===== src/rtl/ci_initiator.sv =====
// ci_initiator: hardware initiator for Nios II style multi-cycle custom
// instructions. It accepts one command, issues it to an FX-style slave,
// waits for done (with a timeout and a two-cycle slave-reset recovery path),
// and returns the captured result on a valid/ready response port.
module ci_initiator #(
    parameter int unsigned TIMEOUT_CYCLES = 1024,
    parameter int unsigned N_WIDTH        = 8
) (
    input  logic               clk,
    input  logic               rst_n,
    // command port
    input  logic               cmd_valid,
    output logic               cmd_ready,
    input  logic [N_WIDTH-1:0] cmd_n,
    input  logic [31:0]        cmd_dataa,
    input  logic [31:0]        cmd_datab,
    // response port
    output logic               rsp_valid,
    input  logic               rsp_ready,
    output logic [31:0]        rsp_result,
    output logic               rsp_timeout,
    output logic [15:0]        rsp_cycles,
    // custom-instruction slave port
    output logic               ci_clk_en,
    output logic               ci_start,
    output logic [N_WIDTH-1:0] ci_n,
    output logic [31:0]        ci_dataa,
    output logic [31:0]        ci_datab,
    output logic               ci_reset,
    input  logic [31:0]        ci_result,
    input  logic               ci_done
);

    typedef enum logic [2:0] {
        ST_IDLE,
        ST_ISSUE,
        ST_WAIT,
        ST_RECOVER,
        ST_RESP
    } state_t;

    localparam logic [15:0] TIMEOUT_VAL = 16'(TIMEOUT_CYCLES);
    localparam logic [15:0] CNT_MAX     = 16'hFFFF;

    state_t      state;
    state_t      state_next;
    logic [15:0] cycle_cnt;      // start-to-now latency, 1 in the ISSUE cycle
    logic        recover_last;   // high in the second RECOVER cycle
    logic        accept;         // command handshake this cycle
    logic        capture;        // slave done seen in ISSUE/WAIT
    logic        abort;          // recovery finished, emit timeout response
    logic        handshake;      // response handshake this cycle

    // Next-state logic and single-cycle event strobes.
    always_comb begin
        // NOTE: every output of this block is given a default first so no
        // path through the case statement can infer a latch.
        state_next = state;
        accept     = 1'b0;
        capture    = 1'b0;
        abort      = 1'b0;
        handshake  = 1'b0;
        unique case (state)
            ST_IDLE: begin
                if (cmd_valid && cmd_ready) begin
                    accept     = 1'b1;
                    state_next = ST_ISSUE;
                end
            end
            ST_ISSUE: begin
                if (ci_done) begin
                    capture    = 1'b1;
                    state_next = ST_RESP;
                end else begin
                    state_next = ST_WAIT;
                end
            end
            ST_WAIT: begin
                // A done arriving in the final counted cycle still wins.
                if (ci_done) begin
                    capture    = 1'b1;
                    state_next = ST_RESP;
                end else if (cycle_cnt >= TIMEOUT_VAL) begin
                    state_next = ST_RECOVER;
                end
            end
            ST_RECOVER: begin
                // ci_done is deliberately not looked at while the slave resets.
                if (recover_last) begin
                    abort      = 1'b1;
                    state_next = ST_RESP;
                end
            end
            ST_RESP: begin
                if (rsp_valid && rsp_ready) begin
                    handshake  = 1'b1;
                    state_next = ST_IDLE;
                end
            end
            default: state_next = ST_IDLE;
        endcase
    end

    // State register plus control outputs registered from the next state.
    always_ff @(posedge clk or negedge rst_n) begin
        if (!rst_n) begin
            state     <= ST_IDLE;
            cmd_ready <= 1'b0;
            rsp_valid <= 1'b0;
            ci_clk_en <= 1'b0;
            ci_start  <= 1'b0;
            ci_reset  <= 1'b0;
        end else begin
            // NOTE: sequential state uses non-blocking assignments so every
            // register samples the pre-edge values, independent of order.
            state     <= state_next;
            cmd_ready <= (state_next == ST_IDLE);
            rsp_valid <= (state_next == ST_RESP);
            ci_clk_en <= (state_next == ST_ISSUE) || (state_next == ST_WAIT) ||
                         (state_next == ST_RECOVER);
            ci_start  <= (state_next == ST_ISSUE);
            ci_reset  <= (state_next == ST_RECOVER);
        end
    end

    // Operand registers, latency counter and response capture.
    always_ff @(posedge clk or negedge rst_n) begin
        if (!rst_n) begin
            ci_n         <= '0;
            ci_dataa     <= '0;
            ci_datab     <= '0;
            cycle_cnt    <= '0;
            recover_last <= 1'b0;
            rsp_result   <= '0;
            rsp_timeout  <= 1'b0;
            rsp_cycles   <= '0;
        end else begin
            if (accept) begin
                ci_n      <= cmd_n;
                ci_dataa  <= cmd_dataa;
                ci_datab  <= cmd_datab;
                cycle_cnt <= 16'd1;
            end else if ((state == ST_ISSUE) || (state == ST_WAIT)) begin
                if (cycle_cnt != CNT_MAX) begin
                    cycle_cnt <= cycle_cnt + 16'd1;
                end
            end

            recover_last <= (state == ST_RECOVER) && !recover_last;

            if (capture) begin
                rsp_result  <= ci_result;
                rsp_cycles  <= cycle_cnt;
                rsp_timeout <= 1'b0;
            end else if (abort) begin
                rsp_result  <= '0;
                rsp_cycles  <= TIMEOUT_VAL;
                rsp_timeout <= 1'b1;
            end else if (handshake) begin
                rsp_timeout <= 1'b0;
            end
        end
    end

endmodule


===== config.mk =====
export PLATFORM = asap7
export DESIGN_NAME = ci_initiator
export DESIGN_NICKNAME = d
export VERILOG_FILES = /design/src/rtl/ci_initiator.sv
export SDC_FILE = /design/constraint.sdc
export NUM_CORES = 1
export LEC_CHECK = 0
export BUFFER_PORTS_ARGS = -buffer_cell BUFx3_ASAP7_75t_R
export CAP_MARGIN = 5
export CELL_PAD_IN_SITES_DETAIL_PLACEMENT = 1
export CELL_PAD_IN_SITES_GLOBAL_PLACEMENT = 2
export CORE_AREA = 1 1 17.4 17.6
export CORNER = BC
export CTS_CLUSTER_DIAMETER = 8
export DETAILED_ROUTE_END_ITERATION = 8
export DIE_AREA = 0 0 18.4 18.6
export GPL_TIMING_DRIVEN = 0
export PLACE_DENSITY_LB_ADDON = 0.1
export SYNTH_ARGS = -nofsm -noshare
export SYNTH_HDL_FRONTEND = slang
export SYNTH_SLANG_ARGS = --single-unit

===== constraint.sdc =====
# times in ps, capacitances in fF
create_clock -name clk -period 340 [get_ports clk]
set_clock_uncertainty 5 [all_clocks]
set_input_delay 34 -clock clk [delete_from_list [all_inputs] [get_ports clk]]
set_output_delay 34 -clock clk [all_outputs]
set_load 0.5 [all_outputs]

# --- Word level (Yosys, flattened, before mapping) ---
# Index checks and enable logic that the tools add are counted.
word_totals:
  regBits: 146
  input_bits: 109
  output_inout_bits: 126
  wordCells: 65
op_classes:
  add_sub_neg: 1
  magnitude_cmp: 1
  eq_ne: 9
  mux: 25
  n_reduce_logical: 15
ops:
  columns: ["cell", "n"]
  rows:
  - ["two-way mux 16 bit", 5]
  - ["two-way mux 32 bit", 2]
  - ["two-way mux 3 bit", 6]
  - ["adder 16 x 1 -> 16 bit (second input constant)", 1]
  - [">= comparator 16 x 11 -> 1 bit (second input constant)", 1]
  - ["!= test 16 bit (second input constant)", 1]
  - ["case mux 3 bit (5 select lines)", 1]
  - ["equality test 3 x 2 -> 1 bit (second input constant)", 4]
  - ["two-way mux 1 bit", 11]
  - ["equality test 3 x 1 -> 1 bit (second input constant)", 2]
  - ["equality test 3 bit (second input constant)", 2]
  - ["logical NOT 3 bit", 2]
  - ["nonzero test 2 bit", 3]
  - ["logical AND 1 bit", 3]
  - ["logical OR 1 bit", 3]
  - ["nonzero test 3 bit", 1]
  - ["AND reduction 2 bit", 1]
  - ["OR reduction 2 bit", 1]
  - ["logical NOT 1 bit", 1]

# --- Depth between registers and ports, before layout ---
# Gate-level depths: netlist of run 1.
logic_depth:
  depth_word: 7
  depth_mapped: 8
  ltp_nobuf: 5

# --- Least setup slack after synthesis of run 1 ---
# OpenSTA, ideal clock, no wires.
synth_path:
  path_kind: "register to register"
  from: "reg cycle_cnt[0]"
  to: "reg cycle_cnt[14]"
  setup_ps: 14.7
  t_arrival_ps: 214.8
  t_required_ps: 320.3
  path_slack_ps: 105.4
  path_stages_with_launch: 9
  path_buffers: 3
  period_less_slack_ps: 234.6
  path_cell_list: "DFFASRHQNx1 -> BUFx6f -> OR4x2 -> OR3x1 -> BUFx6f -> OAI21x1 -> BUFx6f -> AO21x1 -> OA21x2"
synth_between:
  elab_chain_cells: 4
  elab_cells_between_ends: 7
  classes_between: "add/sub (1); eq/ne (1); mux (3); reduce/logical (2)"
synth_lines:
  columns: ["element", "line", "text"]
  rows:
  - ["start, declared", "47", "logic [15:0] cycle_cnt;"]
  - ["start signal, assigned", "145", "cycle_cnt <= cycle_cnt + 16'd1;"]
  - ["adder 16 x 1 -> 16 bit", "145", null]
  - ["two-way mux 16 bit", "144", "if (cycle_cnt != CNT_MAX) begin"]
  - ["two-way mux 16 bit", "143", "end else if ((state == ST_ISSUE) || (state == ST_WAIT)) begin"]
  - ["two-way mux 16 bit", "138", "if (accept) begin"]
# Several ways; a longest one is shown, not always the timed one. The select of a mux whose other input is x is not followed.
# A chain may end at the register's enable or synchronous reset.

# --- Final worst setup path of run 1 ---
layout_path:
  from: "reg cycle_cnt[1]"
  to: "reg cycle_cnt[14]"
# The elaborated chain is that of the path after synthesis.

==> out/results.txt, run 1 <==
Initial Util = 34.36%
Power Density = 22,020 nW/um^2
Setup WS post-layout = 81.40 ps
Max rail drop VDD = 6.585 mV
Slew Limit Fails = 0
clock sinks = 145
final RePlAce weighted congestion = 0.5555
TritonCTS clock tree = done
CP bufs+invs = 2
CP max-delay cell = DFFASRHQNx1
TritonRoute pass-1 iters = 4
first-pass GRT wire length = 3972 um
Leak = 0.07002 uW
initial drt markers = 173
syn_area_per_cell = 0.1510 um^2
crit-path max FO = 10
RSZ-0062 raised after global routing = false
register area = 54.97 um^2
dpl ws = 88.54 ps
status = complete, no violations
vias = 7,845
Worst path top cell family by delay = simple AND/OR/NAND/NOR gates
Crit. path cell count = 7
post-synth cell types = 28
drt wl/cell = 1.897 um
share of cells above drive strength 1 = 49.67%
average via count per standard cell = 5.828
dpl hpwl = 1732 um
worst r2r path cells = 7
data arrival time of the critical path = 300 ps
crit path time final = 258.6 ps
overall routed net length = 2553 um
die area = 342.2 um^2
Synth Flop Type = DFFASRHQNx1
later-pin clock latency in the skew report = 62 ps
CP required = 382 ps
io pins = 235
GR Overflow Total = 0
Ant. Diodes = 0
area leader, netlist = DFFASRHQNx1
area occupied by multi-input gates = 28.17 um^2
kind of critical path = reg -> reg
CORE AREA = 269.5 um^2
area grow syn2layout = 54.28%
setup bufs post-CTS = 0
DRC Markers = 0
Final ANT Viol Nets = 0
Hold/Removal Path Class = in -> async
Port Buffers = 234
# hold bufs at CTS = 178
Setup crit end kind = register
Layout fillers = 2,012
CTS resizes = 0
DIE WIDTH = 18.40 um
Clock Tree Buf Depth = 2
H-tree levels = 4
Area contributors post-synth = DFFASRHQNx1 (59%), AO21x1 (7.5%), AND2x2 (6.9%)
Ys Warns = 1
CP max stage delay = 57 ps
CP most frequent cell = BUFx6f
FFs w/ async S/R, synth = 100.0%
max-cap violation count = 0
gr usage total = 9.061%
CTS buffer count = 17
FF+latch count, synth = 145
count leader, synth = DFFASRHQNx1
Max Clock Freq = 3867 MHz
root buffer cell = BUFx4
Tcrit/Tclk final = 76.06%
setup TNS = 0 ps
die height = 18.60 um
relative slew slack = 60.09%
sequential area share after synthesis = 59.37%
Clk pin slew, worst setup/hold paths = 13 ps
top cell type's share of synthesized area = 59.37%
largest net degree at the start of global routing = 55
Layout Nets = 1,321
vias in the first global route = 7,846
final hold vios = 0
Cell Area, Synth = 92.58 um^2
Synth Instances = 613
Slew @ Worst Pin = 127.7 ps
Site Rows = 61
critical path cell sequence = OR4x2 -> OR3x1 -> BUFx6f -> OAI21x1 -> BUFx6f -> AO21x1 -> OA21x2
Post-synth top cells = DFFASRHQNx1 (145), INVx1 (143), AO21x1 (79)
Final setup viols = 0
critical path launch point type = register
## kinds of logic (layout without fill, tap and decap cells)
logic type	count (synthesis)	in the layout	share of synthesized area, %
xor+xnor	3	3	0.5197
buf+inv	183	650	10.16
compound gates	166	166	18.77
other cells	1	145	0.04724
simple gates	115	115	11.13
flops	145	145	59.37
## flip-flops by register name (all words and copies together), names as in the netlist
signal / count
rsp_cycles: 16
rsp_valid: 1
ci_n: 8
ci_reset: 1
cycle_cnt: 16
ci_start: 1
recover_last: 1
rsp_timeout: 1
ci_dataa: 32
ci_datab: 32
state: 2
ci_clk_en: 1
cmd_ready: 1
rsp_result: 32
## worst min-delay path, delay by kind of cell
family,cells,cell delay (ps)
buffers and inverters,4,55
## through the flow
stage	hold WS (ps)	cells	power [uW]	util, %	instance area [um^2]
global placement	33.89	1113	2511	45.61	122.9
global route	0.2850	1346	3274	53.01	142.8
detailed placement	33.96	1115	2518	45.85	123.6
floorplan	12.10	757	1953	-	98.88
CTS	0.01820	1324	3165	52.41	141.2
finish	0.5457	1346	3145	53.01	142.8
## path summary, 6_finish.rpt
kind,to,slack (ps),startpoint
max reg2reg,cycle_cnt[14],81,cycle_cnt[1]
min,rsp_cycles[2],0.5,rst_n
min in group clk,ci_dataa[17],3,cmd_dataa[17]
min reg2reg,rsp_cycles[5],34,rsp_cycles[5]
max in group asynchronous,rsp_result[17],267,rst_n
max,cycle_cnt[14],81,cycle_cnt[1]
## cell type report
class / count / area share (%)
multi-input combinational: 284 / 19.72
tap: 122 / 2.491
buffer: 40 / 2.205
inverter: 143 / 4.379
clock buffer: 20 / 2.623
tie: 145 / 4.440
clock inverter: 11 / 0.6737
timing repair buffer: 436 / 24.99
sequential: 145 / 38.48
## per-layer routing
metal	up-vias	wire, um	global-route usage, %
M1	3021	-	-
M2	4225	924	18.52
M3	449	1227	18.23
M4	150	273	4.910
M5	0	126	3.041
M6	0	0	0
M7	-	0	0
## where the power goes
group	internal [uW]	switching [uW]	leakage [uW]
clock	324	274	0.00424
combinational	804	674	0.0497
sequential	971	99.0	0.0161
## layout by cell type (no fill, tap or decap), drive strengths merged
cell,n
INV,154
AOI211,1
AO22,1
NOR2,1
AND2,73
XOR2,1
OAI21,20
AO32,37
NOR3,1
OR5,1
OA211,9
NAND2,5
TIEHI,145
AND4,1
OA22,1
OR3,12
BUF,496
XNOR2,2
OR4,8
AO21,79
OAI22,11
OA21,7
AND3,6
OR2,7
DFFASRHQN,145
Power figures use the tool's default switching activity.
==> run 2: changes to the inputs <==
- CORE_AREA: 1 1 17.4 17.6 -> 1 1 18.7 18.9
- DIE_AREA: 0 0 18.4 18.6 -> 0 0 19.7 19.9
- clock period: 340 -> 210 ps (I/O delays scaled with it)
==> run 2 against run 1 <==
The flow now finishes with violations (negative setup slack). Wire length rose by 12%. Non-clock buffer count rose by 151. Sequential cell count did not move. Cell area rose by 9.3%. Critical path type unchanged.
==> out/results.txt, run 2 (synthesis gave the netlist of run 1 again) <==
r2r setup slk = -4 ps (-85 ps)
drt wl/cell = 1.903 um (+0.34%)
Design Area, Final = 156.1 um^2 (+9.3%)
Power Density = 34,790 nW/um^2 (+58%)
CORE AREA = 314.7 um^2 (+17%)
Setup crit end kind = register
gr usage total = 8.374% (-0.69 points)
CP bufs+invs = 1 (-1)
die height = 19.90 um (+7.0%)
FF-to-FF Start = cycle_cnt[9]
Port Buffers = 234 (unchanged)
later-pin clock latency in the skew report = 63 ps (about the same)
final RePlAce weighted congestion = 0.5517 (-0.68%)
Clk pin slew, worst setup/hold paths = 12 ps (about the same)
Site Rows = 66 (+8.2%)
Leak = 0.08116 uW (+16%)
Ant. Diodes = 0 (unchanged)
share of cells above drive strength 1 = 55.56% (+5.9 points)
crit path time final = 214.1 ps (-44.54 ps)
data arrival time of the critical path = 256 ps (-45 ps)
critical path cell sequence = OR4x1 -> OR4x1 -> OAI21x1 -> BUFx3 -> AND3x1 -> OR3x1
root buffer cell = BUFx4
commonest non-fill, non-tap cell in the layout = BUFx2
Slew @ Worst Pin = 155.5 ps (+27.81 ps)
CP max-delay cell = DFFASRHQNx1
initial drt markers = 155 (-10%)
H-tree levels = 4 (unchanged)
Tcrit/Tclk final = 101.9% (+26 points)
dpl hpwl = 1794 um (+3.6%)
GR Overflow Total = 0 (unchanged)
CP max stage delay = 54 ps (-3 ps)
TritonRoute pass-1 iters = 4 (unchanged)
Max Clock Freq = 4672 MHz (+21%)
status = finished with violations
die area = 392.0 um^2 (+15%)
area grow syn2layout = 68.57%
placed cell count = 1,125 (+0.90%)
max-cap violation count = 0 (unchanged)
DIE WIDTH = 19.70 um (+7.1%)
CP most frequent cell = OR4x1
io pins = 235 (unchanged)
first-pass GRT wire length = 4119 um (+3.7%)
vias = 8,512 (+8.5%)
DRC Markers = 0 (unchanged)
worst r2r path cells = 6 (-1)
final hold vios = 0 (unchanged)
overall routed net length = 2868 um (+12%)
average via count per standard cell = 5.648 (-3.1%)
CTS buffer count = 17 (unchanged)
commonest cells after routing, fill and taps aside = BUFx2 (347), BUFx3 (265), DFFASRHQNx1 (145), TIEHIx1 (145), INVx1 (141)
post-route non-filler standard cell count = 1,507 (+12%)
vias in the first global route = 8,078 (+3.0%)
largest net degree at the start of global routing = 56 (+1.8%)
Layout Nets = 1,472 (+11%)
Clock Tree Buf Depth = 2 (unchanged)
clock sinks = 145 (unchanged)
critical path launch point type = register
Hold/Removal Path Class = in -> async
RSZ-0062 raised after global routing = true
kind of critical path = reg -> reg
Worst path top cell family by delay = simple AND/OR/NAND/NOR gates
Max rail drop VDD = 7.955 mV (+21%)
Setup WS post-layout = -4.061 ps (-85.46 ps)
R2R Path End = cycle_cnt[13]
Final setup viols = 4 (+4)
CP required = 252 ps (-130 ps)
placed inst area = 123.8 um^2 (+0.24%)
crit-path max FO = 6 (-4)
TritonCTS clock tree = done
Slew Limit Fails = 0 (unchanged)
Pwr Total = 5430 uW (+73%)
registers with the most flip-flops = ci_dataa x32, ci_datab x32, rsp_result x32
Final ANT Viol Nets = 0 (unchanged)
relative slew slack = 51.40% (-8.7 points)
Initial Util = 29.42% (-4.9 points)
failing checks = negative setup slack
==> run 2: worst max-delay path by stage <==
stage,from,end,depth (start not counted)
floorplan,cycle_cnt[1],cycle_cnt[14],7
CTS,cycle_cnt[0],cycle_cnt[13],8
detailed placement,cycle_cnt[1],cycle_cnt[14],7
finish,cycle_cnt[9],cycle_cnt[13],6
global route,cycle_cnt[9],cycle_cnt[13],6
global placement,cycle_cnt[1],cycle_cnt[14],7
==> run 2: cell type report <==
type / count / area, um^2
plain buffers: 38 / 3.995
clock buffers: 24 / 4.403
clock inverters: 7 / 0.5978
fillers: 2263 / 158.6
inverters: 143 / 6.284
multi-input cells: 284 / 28.36
flip-flops and latches: 145 / 54.97
well taps: 132 / 3.849
tie cells: 145 / 6.342
repair buffers: 589 / 47.27
==> run 2: worst min-delay path, delay by kind of cell <==
family | cells | cell delay (ps)
buffers and inverters | 5 | 65
==> run 2: report_power, final <==
| group | leakage, uW | internal [uW] | switching (uW) |
|---|---|---|---|
| sequential | 0.0161 | 1570 | 152 |
| clock | 0.00454 | 593 | 429 |
| combinational | 0.0606 | 1500 | 1180 |
==> run 2: repair_timing <==
action,CTS,global route
hold buffers,235,93
pin swaps,8,4
setup endpoints to repair,86,105
hold endpoints to repair,163,88
resized for setup,32,14
setup buffers,16,9
==> run 2: per-stage QoR <==
stage	util, %	TNS, ps	setup slack [ps]	hold slack, ps
2_1_floorplan	-	-215.6	-21.48	-0.9035
3_3_place_gp	39.15	-2490	-39.28	32.16
3_5_place_dp	39.36	-2496	-38.00	32.35
4_1_cts	47.05	-31.14	-4.868	-11.59
5_1_grt	49.60	-84.31	-10.44	0.03111
6_report	49.60	-11.86	-4.061	3.081
==> run 2: per-layer routing <==
metal,global-route usage (%),up-vias,routed length [um]
M4,4.442,150,253
M6,0,0,0
M7,0,-,0
M1,-,3323,-
M3,16.74,422,1450
M2,17.13,4617,1025
M5,2.820,0,139
